`src/rtl/bus_response_mux_pkg.sv`:
```
// Shared constants for the peripheral-bus response path: slave count, chip-select
// bit positions, the error data word and the response FSM state encodings.
package bus_response_mux_pkg;

    localparam int          DEF_N_SLAVES = 7;
    localparam int          DEF_TIMEOUT  = 255;
    localparam logic [31:0] DEF_ERR_DATA = 32'hDEADBEEF;

    // Chip-select bit positions as produced by the address decoder
    localparam int CS_RAM        = 0;
    localparam int CS_MULT       = 1;
    localparam int CS_DIV        = 2;
    localparam int CS_BIN_TO_BCD = 3;
    localparam int CS_GPIO       = 4;
    localparam int CS_UART       = 5;
    localparam int CS_DPRAM      = 6;

    localparam logic [1:0] ST_IDLE    = 2'd0;
    localparam logic [1:0] ST_RD_WAIT = 2'd1;
    localparam logic [1:0] ST_WR_WAIT = 2'd2;

endpackage

```
`src/rtl/bus_response_mux_rdata_onehot_mux.sv`:
```
// AND-OR read-data selector driven by the latched chip-select, plus a flag telling
// whether that chip-select names exactly one slave.
module rdata_onehot_mux #(
    parameter int N_SLAVES = 7
) (
    input  logic [N_SLAVES-1:0]    cs_q,
    input  logic [32*N_SLAVES-1:0] slave_rdata,
    output logic [31:0]            sel_rdata,
    output logic                   onehot_ok
);

    logic [31:0] masked [N_SLAVES];

    genvar gi;
    generate
        for (gi = 0; gi < N_SLAVES; gi++) begin : g_mask
            assign masked[gi] = slave_rdata[32*gi +: 32] & {32{cs_q[gi]}};
        end
    endgenerate

    always_comb begin
        sel_rdata = '0;
        for (int i = 0; i < N_SLAVES; i++) begin
            sel_rdata = sel_rdata | masked[i];
        end
    end

    // Exactly one bit set: non-zero and clearing the lowest set bit leaves nothing
    assign onehot_ok = (cs_q != '0) && ((cs_q & (cs_q - N_SLAVES'(1))) == '0);

endmodule

```
`src/rtl/bus_response_mux.sv`:
```
// Response side of the peripheral bus: latches the chip-select on a CPU strobe, waits
// for the selected slave, returns read data and flags timeouts and bad selects.
module bus_response_mux
    import bus_response_mux_pkg::*;
#(
    parameter int          N_SLAVES = DEF_N_SLAVES,
    parameter int          TIMEOUT  = DEF_TIMEOUT,
    parameter logic [31:0] ERR_DATA = DEF_ERR_DATA
) (
    input  logic                   clk,
    input  logic                   resetn,
    input  logic                   mem_rstrb,
    input  logic [3:0]             mem_wstrb,
    input  logic [N_SLAVES-1:0]    cs,
    input  logic [32*N_SLAVES-1:0] slave_rdata,
    input  logic [N_SLAVES-1:0]    slave_ready,
    input  logic                   err_clr,
    output logic [31:0]            mem_rdata,
    output logic                   mem_rbusy,
    output logic                   mem_wbusy,
    output logic                   bus_err
);

    localparam int             CW        = $clog2(TIMEOUT + 1);
    localparam logic [CW-1:0]  TIMEOUT_C = CW'(TIMEOUT);

    logic [1:0]          state_reg, state_next;
    logic [N_SLAVES-1:0] cs_reg, cs_next;
    logic [CW-1:0]       cnt_reg, cnt_next;
    logic [31:0]         rdata_reg, rdata_next;
    logic                err_reg, err_next;
    logic                err_set;

    logic [31:0] sel_rdata;
    logic        onehot_ok;
    logic        ready_hit;
    logic        in_read;

    rdata_onehot_mux #(
        .N_SLAVES (N_SLAVES)
    ) u_sel (
        .cs_q        (cs_reg),
        .slave_rdata (slave_rdata),
        .sel_rdata   (sel_rdata),
        .onehot_ok   (onehot_ok)
    );

    assign ready_hit = |(slave_ready & cs_reg);
    assign in_read   = (state_reg == ST_RD_WAIT);

    always_comb begin
        state_next = state_reg;
        cs_next    = cs_reg;
        cnt_next   = cnt_reg;
        rdata_next = rdata_reg;
        err_set    = 1'b0;
        case (state_reg)
            ST_IDLE: begin
                // A write always wins; a simultaneous read is dropped and flagged
                if (|mem_wstrb) begin
                    cs_next    = cs;
                    cnt_next   = '0;
                    state_next = ST_WR_WAIT;
                    err_set    = mem_rstrb;
                end else if (mem_rstrb) begin
                    cs_next    = cs;
                    cnt_next   = '0;
                    state_next = ST_RD_WAIT;
                end
            end
            ST_RD_WAIT, ST_WR_WAIT: begin
                if (!onehot_ok) begin
                    state_next = ST_IDLE;
                    err_set    = 1'b1;
                    if (in_read) rdata_next = ERR_DATA;
                end else if (ready_hit) begin
                    state_next = ST_IDLE;
                    if (in_read) rdata_next = sel_rdata;
                end else if (cnt_reg == TIMEOUT_C) begin
                    state_next = ST_IDLE;
                    err_set    = 1'b1;
                    if (in_read) rdata_next = ERR_DATA;
                end else begin
                    cnt_next = cnt_reg + CW'(1);
                end
            end
            default: state_next = ST_IDLE;
        endcase
    end

    // A new error in the same cycle as err_clr keeps the flag set
    assign err_next = err_set | (err_reg & ~err_clr);

    always_ff @(posedge clk or negedge resetn) begin
        if (!resetn) begin
            state_reg <= ST_IDLE;
            cs_reg    <= '0;
            cnt_reg   <= '0;
            rdata_reg <= '0;
            err_reg   <= 1'b0;
        end else begin
            state_reg <= state_next;
            cs_reg    <= cs_next;
            cnt_reg   <= cnt_next;
            rdata_reg <= rdata_next;
            err_reg   <= err_next;
        end
    end

    assign mem_rdata = rdata_reg;
    assign mem_rbusy = (state_reg == ST_RD_WAIT);
    assign mem_wbusy = (state_reg == ST_WR_WAIT);
    assign bus_err   = err_reg;

endmodule

```
`config.mk`:
```
export PLATFORM = ihp-sg13g2
export DESIGN_NAME = bus_response_mux
export DESIGN_NICKNAME = d
export VERILOG_FILES = /design/src/rtl/bus_response_mux_pkg.sv /design/src/rtl/bus_response_mux_rdata_onehot_mux.sv /design/src/rtl/bus_response_mux.sv
export SDC_FILE = /design/constraint.sdc
export NUM_CORES = 1
export LEC_CHECK = 0
export ABC_AREA = 1
export BUFFER_PORTS_ARGS = -buffer_cell sg13g2_buf_2
export CORE_MARGIN = 24
export CORE_UTILIZATION = 49
export CTS_BUF_LIST = sg13g2_buf_8
export CTS_CLUSTER_SIZE = 4
export DETAILED_ROUTE_END_ITERATION = 6
export PLACE_DENSITY = 0.83
export SLEW_MARGIN = 20
export SYNTH_ARGS = -nofsm -noshare
export SYNTH_HDL_FRONTEND = slang
export SYNTH_SLANG_ARGS = --single-unit
```
`constraint.sdc`:
```
create_clock -name clk -period 2.1 [get_ports clk]
set_clock_uncertainty 0.2 [all_clocks]
set_input_delay 0.21 -clock clk [delete_from_list [all_inputs] [get_ports clk]]
set_output_delay 0.21 -clock clk [all_outputs]
set_load 0.01 [all_outputs]
```
`ihp-sg13g2_excerpts/config.mk`:
```
# From ihp-sg13g2/config.mk (excerpt)
# A value set with ?= is a default, which the design's own settings replace.
export DONT_USE_CELLS += \
sg13g2_lgcp_1 \
sg13g2_sighold \
sg13g2_slgcp_1 \
sg13g2_dfrbp_2
export IO_PLACER_V ?= Metal2
export IO_PLACER_H ?= Metal3
export CORE_MARGIN ?= 17.5
export PLACE_DENSITY ?= 0.65
export MIN_ROUTING_LAYER    ?= Metal2
export MAX_ROUTING_LAYER    ?= Metal5
```
`ihp-sg13g2_excerpts/tech.lef`:
```
# From ihp-sg13g2/lef/sg13g2_tech.lef (excerpt)
LAYER Metal2
  TYPE ROUTING ;
  DIRECTION VERTICAL ;
  PITCH 0.48 ;
  WIDTH 0.20 ;
END Metal2
LAYER Metal3
  TYPE ROUTING ;
  DIRECTION HORIZONTAL ;
  PITCH 0.42 ;
  WIDTH 0.20 ;
END Metal3
LAYER Metal4
  TYPE ROUTING ;
  DIRECTION VERTICAL ;
  PITCH 0.48 ;
  WIDTH 0.20 ;
END Metal4
LAYER Metal5
  TYPE ROUTING ;
  DIRECTION HORIZONTAL ;
  PITCH 0.42 ;
  WIDTH 0.20 ;
END Metal5
# From ihp-sg13g2/lef/sg13g2_stdcell.lef (excerpt)
SITE CoreSite
  CLASS CORE ;
  SIZE 0.48 BY 3.78 ;
END CoreSite
```
`ihp-sg13g2_excerpts/setRC.tcl`:
```
# From ihp-sg13g2/setRC.tcl (excerpt)
# Resistance in kohm and capacitance in pF, per um of wire. Final timing uses extracted values instead.
set_layer_rc -layer Metal2 -resistance 2.53519E-03 -capacitance 1.69121E-04
set_layer_rc -layer Metal3 -resistance 1.54329E-03 -capacitance 1.82832E-04
set_layer_rc -layer Metal4 -resistance 6.31424E-04 -capacitance 1.66454E-04
set_layer_rc -layer Metal5 -resistance 6.84051E-04 -capacitance 8.57431E-05
set_wire_rc -signal -resistance 2.07259E-03 -capacitance 1.73072E-04
set_wire_rc -clock -resistance 2.48603E-03 -capacitance 1.44812E-04
```
`ihp-sg13g2_excerpts/cells.lib`:
```
/* Excerpt of the cell library that the flow read, with its values unchanged. Cells: for some kinds
   of gate, the type with the most instances after synthesis (run 1). Some cells of the worst setup
   path after synthesis (run 1) are included. Some of that path's arcs have their delay table, with
   only the index points near the path's slews and loads. Other cells, attributes and tables are
   omitted. */
/* ihp-sg13g2/lib/sg13g2_stdcell_typ_1p20V_25C.lib */
library (sg13g2_stdcell_typ_1p20V_25C) {
  delay_model : table_lookup;
  capacitive_load_unit (1,pf);
  leakage_power_unit : "1pW";
  time_unit : "1ns";
  voltage_unit : "1V";
  input_threshold_pct_fall : 50;
  input_threshold_pct_rise : 50;
  nom_temperature : 25;
  nom_voltage : 1.2;
  output_threshold_pct_fall : 50;
  output_threshold_pct_rise : 50;
  slew_lower_threshold_pct_fall : 20;
  slew_lower_threshold_pct_rise : 20;
  slew_upper_threshold_pct_fall : 80;
  slew_upper_threshold_pct_rise : 80;
  operating_conditions (sg13g2_stdcell_typ_1p20V_25C) {
    process : 1;
    temperature : 25;
    voltage : 1.2;
  }
  lu_table_template (TIMING_DELAY_7x7ds1) {
    variable_1 : input_net_transition;
    variable_2 : total_output_net_capacitance;
  }
  cell (sg13g2_a221oi_1) {
    area : 14.5152;
    cell_leakage_power : 157.856;
    pin (Y) {
      direction : "output";
      function : "!((A1*A2)+(B1*B2)+C1)";
    }
    pin (A1) {
      direction : "input";
      capacitance : 0.00296655;
    }
    pin (A2) {
      direction : "input";
      capacitance : 0.00300247;
    }
    pin (B1) {
      direction : "input";
      capacitance : 0.00292453;
    }
    pin (B2) {
      direction : "input";
      capacitance : 0.00302059;
    }
    pin (C1) {
      direction : "input";
      capacitance : 0.0028559;
    }
  }
  cell (sg13g2_buf_1) {
    area : 7.2576;
    cell_leakage_power : 110.317;
    pin (X) {
      direction : "output";
      function : "A";
    }
    pin (A) {
      direction : "input";
      capacitance : 0.00226339;
    }
  }
  cell (sg13g2_buf_8) {
    area : 23.5872;
    pin (X) {
      direction : "output";
      function : "A";
      timing () {
        related_pin : "A";
        timing_sense : positive_unate;
        timing_type : combinational;
        cell_rise (TIMING_DELAY_7x7ds1) {
          index_1 ("0.0186, 0.0966, 0.174");
          index_2 ("0.001, 0.1872");
          values ( \
            "0.0558704, 0.128711", \
            "0.0936785, 0.167695", \
            "0.118276, 0.194256" \
          );
        }
      }
    }
    pin (A) {
      direction : "input";
      capacitance : 0.00856578;
    }
  }
  cell (sg13g2_dfrbpq_1) {
    area : 48.9888;
    cell_leakage_power : 510.516;
    pin (Q) {
      direction : "output";
      function : "IQ";
      timing () {
        related_pin : "CLK";
        timing_sense : non_unate;
        timing_type : rising_edge;
        cell_fall (TIMING_DELAY_7x7ds1) {
          index_1 ("0.0186, 0.0966, 0.174");
          index_2 ("0.001, 0.0234");
          values ( \
            "0.154285, 0.209118", \
            "0.191894, 0.246853", \
            "0.217177, 0.272107" \
          );
        }
      }
    }
    pin (CLK) {
      direction : "input";
      capacitance : 0.00276968;
    }
    pin (D) {
      direction : "input";
      capacitance : 0.00141962;
    }
    pin (RESET_B) {
      direction : "input";
      capacitance : 0.00508666;
    }
    ff (IQ,IQN) {
      clear : "RESET_B'";
      clocked_on : "CLK";
      next_state : "D";
    }
  }
  cell (sg13g2_inv_1) {
    area : 5.4432;
    cell_leakage_power : 63.0032;
    pin (Y) {
      direction : "output";
      function : "!(A)";
    }
    pin (A) {
      direction : "input";
      capacitance : 0.00286745;
    }
  }
  cell (sg13g2_nand2_1) {
    area : 7.2576;
    cell_leakage_power : 81.2456;
    pin (Y) {
      direction : "output";
      function : "!(A*B)";
    }
    pin (A) {
      direction : "input";
      capacitance : 0.00288593;
    }
    pin (B) {
      direction : "input";
      capacitance : 0.00297812;
    }
  }
  cell (sg13g2_nand3_1) {
    area : 9.072;
    pin (Y) {
      direction : "output";
      function : "!(A*B*C)";
      timing () {
        related_pin : "A";
        timing_sense : negative_unate;
        timing_type : combinational;
        cell_fall (TIMING_DELAY_7x7ds1) {
          index_1 ("0.0186, 0.0966, 0.174");
          index_2 ("0.001, 0.0234");
          values ( \
            "0.0439296, 0.180243", \
            "0.0694206, 0.217081", \
            "0.0856332, 0.252329" \
          );
        }
      }
    }
    pin (A) {
      direction : "input";
      capacitance : 0.00287977;
    }
    pin (B) {
      direction : "input";
      capacitance : 0.00300949;
    }
    pin (C) {
      direction : "input";
      capacitance : 0.00297917;
    }
  }
  cell (sg13g2_nor2_2) {
    area : 10.8864;
    pin (Y) {
      direction : "output";
      function : "!(A+B)";
      timing () {
        related_pin : "A";
        timing_sense : negative_unate;
        timing_type : combinational;
        cell_rise (TIMING_DELAY_7x7ds1) {
          index_1 ("0.0186, 0.0966, 0.174");
          index_2 ("0.001, 0.0234");
          values ( \
            "0.0393946, 0.106203", \
            "0.0627281, 0.136898", \
            "0.0745904, 0.16073" \
          );
        }
      }
    }
    pin (A) {
      direction : "input";
      capacitance : 0.00580332;
    }
    pin (B) {
      direction : "input";
      capacitance : 0.00560432;
    }
  }
}
```
**After elaboration in Yosys (flattened, before gate mapping)**

Cells that the tools add are included.

- Output and inout bits: 35
- Input bits: 246
- Bits in registers: 50

- Bitwise logic cells: 18
- Equal/unequal tests: 10
- Add/subtract/negate cells: 2
- Reductions and logical operators: 13
- Mux-type cells: 24

Operators with widths:

| operator | count |
|---|---|
| $and A32 B32 Y32 | 7 |
| $or A32 B32 Y32 | 6 |
| $mux W32 | 5 |
| $mux W8 | 5 |
| $pmux W8 S2 | 1 |
| $and A7 B7 Y7 | 2 |
| $mux W7 | 2 |
| $mux W2 | 5 |
| $add A8 B1 Y8 const B | 1 |
| $eq A8 B8 Y1 const B | 1 |
| $logic_not A7 Y1 | 1 |
| $reduce_bool A7 Y1 | 1 |
| $reduce_or A7 Y1 | 1 |
| $sub A7 B1 Y7 const B | 1 |
| $ne A2 B2 Y1 const B | 3 |
| $ne A3 B3 Y1 const B | 2 |
| $reduce_and A5 Y1 | 1 |
| $mux W1 | 4 |
| $ne A4 B4 Y1 const B | 1 |
| $pmux W2 S2 | 1 |
| $reduce_and A2 Y1 | 2 |
| $reduce_bool A2 Y1 | 2 |
| $reduce_or A4 Y1 | 1 |
| $ne A3 B1 Y1 const B | 1 |
| other kinds (10) | 10 |

**Depth between registers and ports, before layout**

Gate-level depths: netlist (run 1).

- Depth in word-level cells: 10
- Depth in mapped cells: 15

**By module**

From an unflattened synthesis (run 1), not the netlist that was laid out.

- Cell total of the unflattened synthesis: 653
- Area total of the unflattened synthesis: 7879.9 um2

By module, submodules not included:

| module | times used | area each (um2) | cells an instance | seq. area each (um2) |
|---|---|---|---|---|
| bus_response_mux | 1 | 5029.5 | 330 | 2449.4 |
| rdata_onehot_mux | 1 | 2850.4 | 323 | 0.0 |

**Least setup slack after synthesis (run 1)**

No wires, ideal clock.

- Kind: register to register
- From: register cs_reg[1]
- To: register rdata_reg[14], in the netlist mem_rdata[14]
- Path slack: 0.546 ns
- Period minus slack after synthesis: 1.554 ns
- Data required time: 1.783 ns
- Stages on the path, launching flop included: 15
- Setup time: 0.117 ns
- Arrival time: 1.236 ns
- Path through: dfrbpq_1 -> buf_8 -> nor2_2 -> nand3_1 -> nand2_1 -> nand3_1 -> nor2_2 -> buf_8 -> nand3_1 -> buf_8 -> nand3_1 -> buf_8 -> buf_16 -> nand2_2 -> nand2_2

- Longest elaborated chain between the ends: 10
- Elaborated cells on any way between the ends: 20

RTL lines:

| element | line | source |
|---|---|---|
| from (decl) | bus_response_mux.sv:28 | `logic [N_SLAVES-1:0] cs_reg, cs_next;` |
| from (signal assigned) | bus_response_mux.sv:103 | `cs_reg <= cs_next;` |
| branches (longest 10 deep; another with $sub A7 B1 Y7) | -- |  |
| to (signal assigned) | bus_response_mux.sv:105 | `rdata_reg <= rdata_next;` |
| to (decl) | bus_response_mux.sv:30 | `logic [31:0] rdata_reg, rdata_next;` |

Several ways; the timed one is not identified. The select of a mux whose other input is x is not followed.
A chain may end at the register's enable or synchronous reset.

**Worst setup path in the final report (run 1)**

- From: register cs_reg[0]
- To: register rdata_reg[28], in the netlist mem_rdata[28]

The elaborated chain is that of the path after synthesis.

**Use of the excerpt's cells after synthesis (run 1)**

Cells by type:

| cell type | count | area (um2) |
|---|---|---|
| nand2_1 | 290 | 2104.7 |
| nand3_1 | 92 | 834.6 |
| dfrbpq_1 | 50 | 2449.4 |
| inv_1 | 47 | 255.8 |
| a221oi_1 | 34 | 493.5 |
| buf_1 | 32 | 232.2 |
| buf_8 | 4 | 94.3 |
| nor2_2 | 2 | 21.8 |
| other types (18) | 209 | 2177.2 |
| all cells | 760 | 8663.7 |

**Worst setup path after synthesis (run 1), arc by arc**

No wires, ideal clock.

- Kind: register to register
- Launch clock arrival: 0.0000 ns

Arcs:

| cell type | timing arc | edges | input transition (ns) | load (pF) | cell delay (ns) |
|---|---|---|---|---|---|
| dfrbpq_1 | CLK -> Q | rise -> fall | 0.0000 | 0.0084 | 0.1635 |
| buf_8 | A -> X | fall -> fall | 0.0358 | 0.0268 | 0.0803 |
| nor2_2 | A -> Y | fall -> rise | 0.0261 | 0.0117 | 0.0740 |
| nand3_1 | A -> Y | rise -> fall | 0.0676 | 0.0084 | 0.1071 |
| nand2_1 | A -> Y | fall -> rise | 0.0987 | 0.0058 | 0.0626 |
| nand3_1 | A -> Y | rise -> fall | 0.0494 | 0.0058 | 0.0845 |
| nor2_2 | A -> Y | fall -> rise | 0.0769 | 0.0087 | 0.0817 |
| buf_8 | A -> X | rise -> rise | 0.0587 | 0.0226 | 0.0838 |
| nand3_1 | A -> Y | rise -> fall | 0.0266 | 0.0084 | 0.0921 |
| buf_8 | A -> X | fall -> fall | 0.0954 | 0.0181 | 0.1058 |
| nand3_1 | A -> Y | fall -> rise | 0.0250 | 0.0087 | 0.0500 |
| buf_8 | A -> X | rise -> rise | 0.0648 | 0.0579 | 0.1007 |
| buf_16 | A -> X | rise -> rise | 0.0436 | 0.0568 | 0.0791 |
| nand2_2 | A -> Y | rise -> fall | 0.0291 | 0.0055 | 0.0407 |
| nand2_2 | B -> Y | fall -> rise | 0.0355 | 0.0014 | 0.0305 |

- Arrival time: 1.2365 ns
- Data required time: 1.7826 ns
- Path slack: 0.5461 ns

==> metrics.cfg, run 1 <==
[run_status]
status=completed

[floorplan]
initial_utilization=0.5070
std_cell_rows=34
die_area_mm2=0.03275
fp.dieW_um=181.0
well_tap_count=0
core_mm2=0.01709
pin_count=281
die_h_um=181.0

[grt]
overflow=0
grt_use_total=0.1218
grt_pass1_vias=6056
antenna_found_initial=0
grt_pass1_wl_um=44800
grt_max_degree=9

[setup_path]
crit_family=simple AND/OR/NAND/NOR gates
path_cells=inv_1 > o21ai_1 > nor2_1 > nand2b_1 > nand4_1 > nand3_1 > buf_2 > buf_8 > nand2_2 > nand2_2
crit_buf_inv=3
worstPathRequired_ns=1.96
max_stage_delay_ns=0.30
path_common_cell=nand2_2
crit_path_start_kind=flip-flop
worst-setup-path-type=flip-flop to flip-flop
end_kind=flip-flop
cp_max_fo=8
cp_data_arrival_time_ns=1.70
ff2ff_setup_slack_ns=0.26
slowest_stage=nand3_1

[timing]
relSlewSlack=0.8704
finalSetupViolations=0
drv_fanout=0
fin_tns_setup_ns=0
clock.fmax_mhz=543.1
slew_violations=0
period_needed_ns=1.841
tightest_slew_ns=0.3249
final.period_utilization=0.8768
hold_viol=0
rsz0062_at_grt=no
worst_slack_ns=0.2588

[power_and_ir_drop]
p_seq_frac=0.420
p_sw_mw=1.544
power_frac_comb=0.445
power.share.clock=0.134
total_power_mw=4.297
p_sw_frac=0.3594
powerDensity_mw_per_mm2=374.0
leakage_nw=413.3
vdd_drop_max_uv=7235
p_int_mw=2.752

[place]
place_ws_ns=0.2711
dp.cells=1064
numPortBuffers=280
dp_hpwl_um=26720
place.gp.congestion=0.6512

[layout]
final_layout_size_suffix_gt1_frac=0.3336
final_cells=1082
layout.nets=1324
final_cell_mix=290 x nand2_1, 282 x buf_2, 92 x nand3_1
final-seq-area_mm2=0.002449
multi_input_area_mm2=0.005303
antenna_cells=0
layout_commonest_cell=nand2_1
area_growth_pct=32.61
largest_reg_flops=32
fill_cells=959

[clocking]
htreeDepth=3
cts_resized=0
cts.root.buffer_cell=buf_8
clock_path_buffers=2
cts_sinks=50
path_clk_slew_ns=0.03
cts_tree=built
clk_latency_ns=0.18
cts_buffers=9

[yosys]
ys_seq_area_frac=0.2827
synth_top_area_cell=dfrbpq_1
synth_cells=760
syn_area_mm2=0.008664
syn_nets=1006
synth_area_leaders=dfrbpq_1 28%, nand2_1 24%, nand3_1 9.6%
synth-seq-cells=50
yosysUniqueCellTypes=26
postSynthAreaPerCell_um2=11.40
synth_top_area_frac=0.2827
ys_warn_count=1

[route]
drt_iter0_drc=530
metal2Wirelength_um=15850
vias_per_cell=5.694
vias=6161
drc=0
first_pass_iters=5
routed_wl_um=30610
wl_metal3_um=13400
wl_metal4_um=1352
wl_per_cell_um=28.29
ant_nets=0

[worst_hold_path]
hold_class=input pin to flip-flop

[run]
drv_cap=0

==> cell usage after synthesis (all sizes together) <==
cell    count
a22oi       1
nor2       25
xor2        1
nor2b      12
inv        49
and4       12
buf        58
nand3      92
a221oi     34
nand2b     36
dfrbpq     50
nor3        7
nand4       8
o21ai       8
a21oi      14
nand2     352
nor4        1
==> layout make-up <==
class / count / share of cell area
Multi-Input combinational cell: 603 / 0.4616
Timing Repair Buffer: 365 / 0.2803
Sequential cell: 50 / 0.2132
Inverter: 49 / 0.02353
Clock buffer: 9 / 0.01848
Clock inverter: 6 / 0.002843
==> path summary, 6_finish.rpt <==
check                                               start                         to  depth (start not counted)
worst max-delay path                cs_reg[0]$_DFFE_PN0P_  mem_rdata[28]$_DFFE_PN0P_                         10
worst min-delay path                                cs[2]      cs_reg[2]$_DFFE_PN0P_                          3
worst max register to register      cs_reg[0]$_DFFE_PN0P_  mem_rdata[28]$_DFFE_PN0P_                         10
worst min register to register  mem_rdata[22]$_DFFE_PN0P_  mem_rdata[22]$_DFFE_PN0P_                          2
max in group asynchronous                          resetn  mem_rdata[28]$_DFFE_PN0P_                          3
min in group asynchronous                          resetn     cnt_reg[1]$_DFFE_PN0P_                          1
==> worst register-to-register path: stages (launching register included) <==
cell and delay [ns]:
dfrbpq_1 0.22, inv_1 0.09, o21ai_1 0.08, nor2_1 0.06, nand2b_1 0.22, nand4_1 0.11
nand3_1 0.30, buf_2 0.23, buf_8 0.12, nand2_2 0.04, nand2_2 0.04
==> through the flow <==
step | utilization | hold slack (ns) | area (µm²)
after floorplan | - | 0.08738 | 8664
after detailed placement | 0.6551 | 0.09859 | 11190
after global placement | 0.6551 | 0.09534 | 11190
after CTS | 0.6723 | 0.0002485 | 11490
final | 0.6723 | 0.008242 | 11490
after global routing | 0.6723 | 0.001721 | 11490
==> cells by family (layout without fill, tap and decap cells) <==
kind of cell    count (synthesis)  in the layout  share of synthesized area
simple gates                  545            545                     0.5292
buf+inv                       107            429                     0.1051
compound gates                 57             57                    0.08125
flops                          50             50                     0.2827
xor+xnor                        1              1                   0.001675
==> what timing repair did <==
| action | 4_1_cts | 5_1_grt |
|---|---|---|
| hold endpoints to repair | 3 | 0 |
| hold buffers | 3 | 0 |
| setup buffers | 0 | 0 |
==> routing by layer <==
| layer | vias to the layer above | share of wire | GRT usage |
|---|---|---|---|
| Metal3 | 230 | 0.44 | 0.1874 |
| Metal4 | 2 | 0.044 | 0.001218 |
| Metal2 | 2782 | 0.52 | 0.3129 |
| Metal1 | 3147 | - | - |
| Metal5 | - | 0.000065 | 0 |
==> power by group through the flow <==
stage	Sequential, mW	Clock (mW)	Combinational (mW)
3_3_place_gp	1.81	0	1.87
4_1_cts	1.80	0.579	1.91
2_1_floorplan	1.78	0	1.27
5_1_grt	1.83	0.616	2.13
3_5_place_dp	1.81	0	1.90
6_report	1.81	0.576	1.91
Note: power is estimated with default switching activity, not from simulation.
==> run 2: changes to the inputs <==
==> constraint.sdc (replaced) <==
create_clock -name clk -period 2.1 [get_ports clk]
set_clock_uncertainty 0.2 [all_clocks]
set_input_delay 0.315 -clock clk [delete_from_list [all_inputs] [get_ports clk]]
set_output_delay 0.315 -clock clk [all_outputs]
set_load 0.01 [all_outputs]
==> metrics.cfg, run 2 (same netlist as run 1, synthesis figures left out) <==
[route]
vias_per_cell=5.722  ; was 5.694
ant_nets=0  ; unchanged
routed_wl_um=30980  ; was 30610 µm
vias=6186  ; was 6161
drt_iter0_drc=571  ; was 530
wl_metal4_um=1845  ; was 1352 µm
wl_per_cell_um=28.66  ; was 28.29 µm
metal2Wirelength_um=16030  ; was 15850 µm
drc=0  ; unchanged
first_pass_iters=5  ; unchanged
wl_metal3_um=13060  ; was 13400 µm

[setup_path]
rr_worst_depth=9  ; was 10
path_common_cell=nand3_1  ; was nand2_2
end_kind=flip-flop  ; unchanged
max_stage_delay_ns=0.33  ; was 0.30 ns
ff2ff_setup_slack_ns=0.18  ; was 0.26 ns
worstPathRequired_ns=1.96  ; about the same
cp_max_fo=7  ; was 8
slowest_stage=nand3_1  ; unchanged
crit_path_start_kind=flip-flop  ; unchanged
worst-setup-path-type=flip-flop to flip-flop  ; unchanged
path_cells=nand3_1 > nor3_2 > nand4_1 > nand3_1 > nand3_1 > buf_2 > buf_8 > nand2_2 > nand2_2  ; was inv_1 > o21ai_1 > nor2_1 > nand2b_1 > nand4_1 > nand3_1 > buf_2 > buf_8 > nand2_2 > nand2_2
cp_data_arrival_time_ns=1.78  ; was 1.70 ns
r2r-start=cnt_reg[0]$_DFFE_PN0P_  ; was cs_reg[0]$_DFFE_PN0P_
rr_endpoint=mem_rdata[1]$_DFFE_PN0P_  ; was mem_rdata[28]$_DFFE_PN0P_

[place]
dp.cells=1066  ; was 1064
numPortBuffers=280  ; unchanged
place.gp.congestion=0.6520  ; was 0.6512
dpl_cell_area_mm2=0.01120  ; was 0.01119 mm²
dp_hpwl_um=27110  ; was 26720 µm
place_ws_ns=0.2200  ; was 0.2711 ns

[layout]
layout_commonest_cell=nand2_1  ; unchanged
final_cells=1081  ; was 1082
fin_area_mm2=0.01144  ; was 0.01149 mm²
final_cell_mix=290 x nand2_1, 284 x buf_2, 92 x nand3_1  ; was 290 x nand2_1, 282 x buf_2, 92 x nand3_1
antenna_cells=0  ; unchanged
final_layout_size_suffix_gt1_frac=0.3349  ; was 0.3336
largest_reg_flops=32  ; unchanged
final_util=0.6696  ; was 0.6723
area_growth_pct=32.06  ; was 32.61%
layout.nets=1323  ; was 1324

[worst_hold_path]
hp-start=mem_rdata[30]$_DFFE_PN0P_  ; was cs[2]
hold_class=flip-flop to flip-flop  ; was input pin to flip-flop
holdPathEnd=mem_rdata[30]$_DFFE_PN0P_  ; was cs_reg[2]$_DFFE_PN0P_
hold_path_depth=2  ; was 3

[clocking]
ctsHoldBuffers=0  ; was 3
clock_path_buffers=2  ; unchanged
path_clk_slew_ns=0.03  ; about the same
cts_tree=built  ; unchanged
cts_sinks=50  ; unchanged
cts_buffers=9  ; unchanged
clk_latency_ns=0.17  ; was 0.18 ns
post-cts-setup-buffers=0  ; unchanged
cts_resized=0  ; unchanged
cts.root.buffer_cell=buf_8  ; unchanged
htreeDepth=3  ; unchanged

[grt]
grt_pass1_vias=6003  ; was 6056
grt_pass1_wl_um=45130  ; was 44800 µm
grt_use_total=0.1233  ; was 0.1218
overflow=0  ; unchanged
antenna_found_initial=0  ; unchanged
grt_max_degree=9  ; unchanged

[timing]
hold_viol=0  ; unchanged
finalSetupViolations=0  ; unchanged
fin_tns_setup_ns=0  ; unchanged
relSlewSlack=0.8507  ; was 0.8704
worst_slack_ns=0.1813  ; was 0.2588 ns
tightest_slew_ns=0.3743  ; was 0.3249 ns
period_needed_ns=1.919  ; was 1.841 ns
slew_violations=0  ; unchanged
rsz0062_at_grt=no  ; unchanged
drv_fanout=0  ; unchanged
clock.fmax_mhz=521.2  ; was 543.1 MHz
final.period_utilization=0.9137  ; was 0.8768
hold_ws_ns=0.1066  ; was 0.008242 ns

[power_and_ir_drop]
p_sw_frac=0.3609  ; was 0.3594
total_power_mw=4.295  ; was 4.297 mW
p_sw_mw=1.550  ; was 1.544 mW
powerDensity_mw_per_mm2=375.4  ; was 374.0 mW/mm²
vdd_drop_max_uv=18210  ; was 7235 µV
p_seq_frac=0.422  ; was 0.420
p_int_mw=2.744  ; was 2.752 mW
power.share.clock=0.134  ; about the same
power_frac_comb=0.444  ; was 0.445
leakage_nw=411.2  ; was 413.3 nW

[floorplan]
die_h_um=181.0  ; unchanged
initial_utilization=0.5070  ; unchanged
std_cell_rows=34  ; unchanged
pin_count=281  ; unchanged
die_area_mm2=0.03275  ; unchanged
core_mm2=0.01709  ; unchanged
well_tap_count=0  ; unchanged
fp.dieW_um=181.0  ; unchanged

[run_status]
status=completed  ; unchanged

[run]
drv_cap=0  ; unchanged

## run 2: changes by cell type in the layout (fill, tap and decap cells not counted), sizes merged
cell	delta
buf	+2
dlygate4sd3	-3
## run 2: final cells by class
cell class                 instances  area (µm²)
clock buffer                       9       212.3
clock inverter                     6       32.66
fill                             968        5646
inverter                          49       270.3
multi-input combinational        603        5303
sequential                        50        2449
timing repair buffer             364        3173
## run 2: power groups by stage
stage / combinational (mW) / clock (mW) / sequential (mW)
2_1_floorplan: 1.27 / 0 / 1.78
3_3_place_gp: 1.86 / 0 / 1.82
3_5_place_dp: 1.89 / 0 / 1.82
4_1_cts: 1.90 / 0.579 / 1.81
5_1_grt: 2.12 / 0.619 / 1.84
6_report: 1.91 / 0.575 / 1.81
## run 2: worst max path at each step
stage | slack [ns] | to | from
floorplan | 0.55 | mem_rdata[14]$_DFFE_PN0P_ | cs_reg[1]$_DFFE_PN0P_
global placement | 0.23 | mem_rdata[19]$_DFFE_PN0P_ | cs_reg[2]$_DFFE_PN0P_
detailed placement | 0.22 | mem_rdata[2]$_DFFE_PN0P_ | cs_reg[1]$_DFFE_PN0P_
CTS | 0.21 | mem_rdata[2]$_DFFE_PN0P_ | cs_reg[1]$_DFFE_PN0P_
global route | 0.02 | mem_rdata[29]$_DFFE_PN0P_ | cs_reg[2]$_DFFE_PN0P_
finish | 0.18 | mem_rdata[1]$_DFFE_PN0P_ | cnt_reg[0]$_DFFE_PN0P_
## run 2: layer usage
layer	up-vias	share of wire	global-route usage
Metal4	8	0.060	0.003788
Metal2	2761	0.52	0.3202
Metal3	273	0.42	0.1850
Metal5	-	0.0013	0
Metal1	3144	-	-
## run 2: critical path: cells and delay by family, from the launching register on
kind / cells / cell delay (ns)
buffers and inverters: 2 / 0.36
AND/OR/NAND/NOR: 7 / 1.04
flip-flops: 1 / 0.21
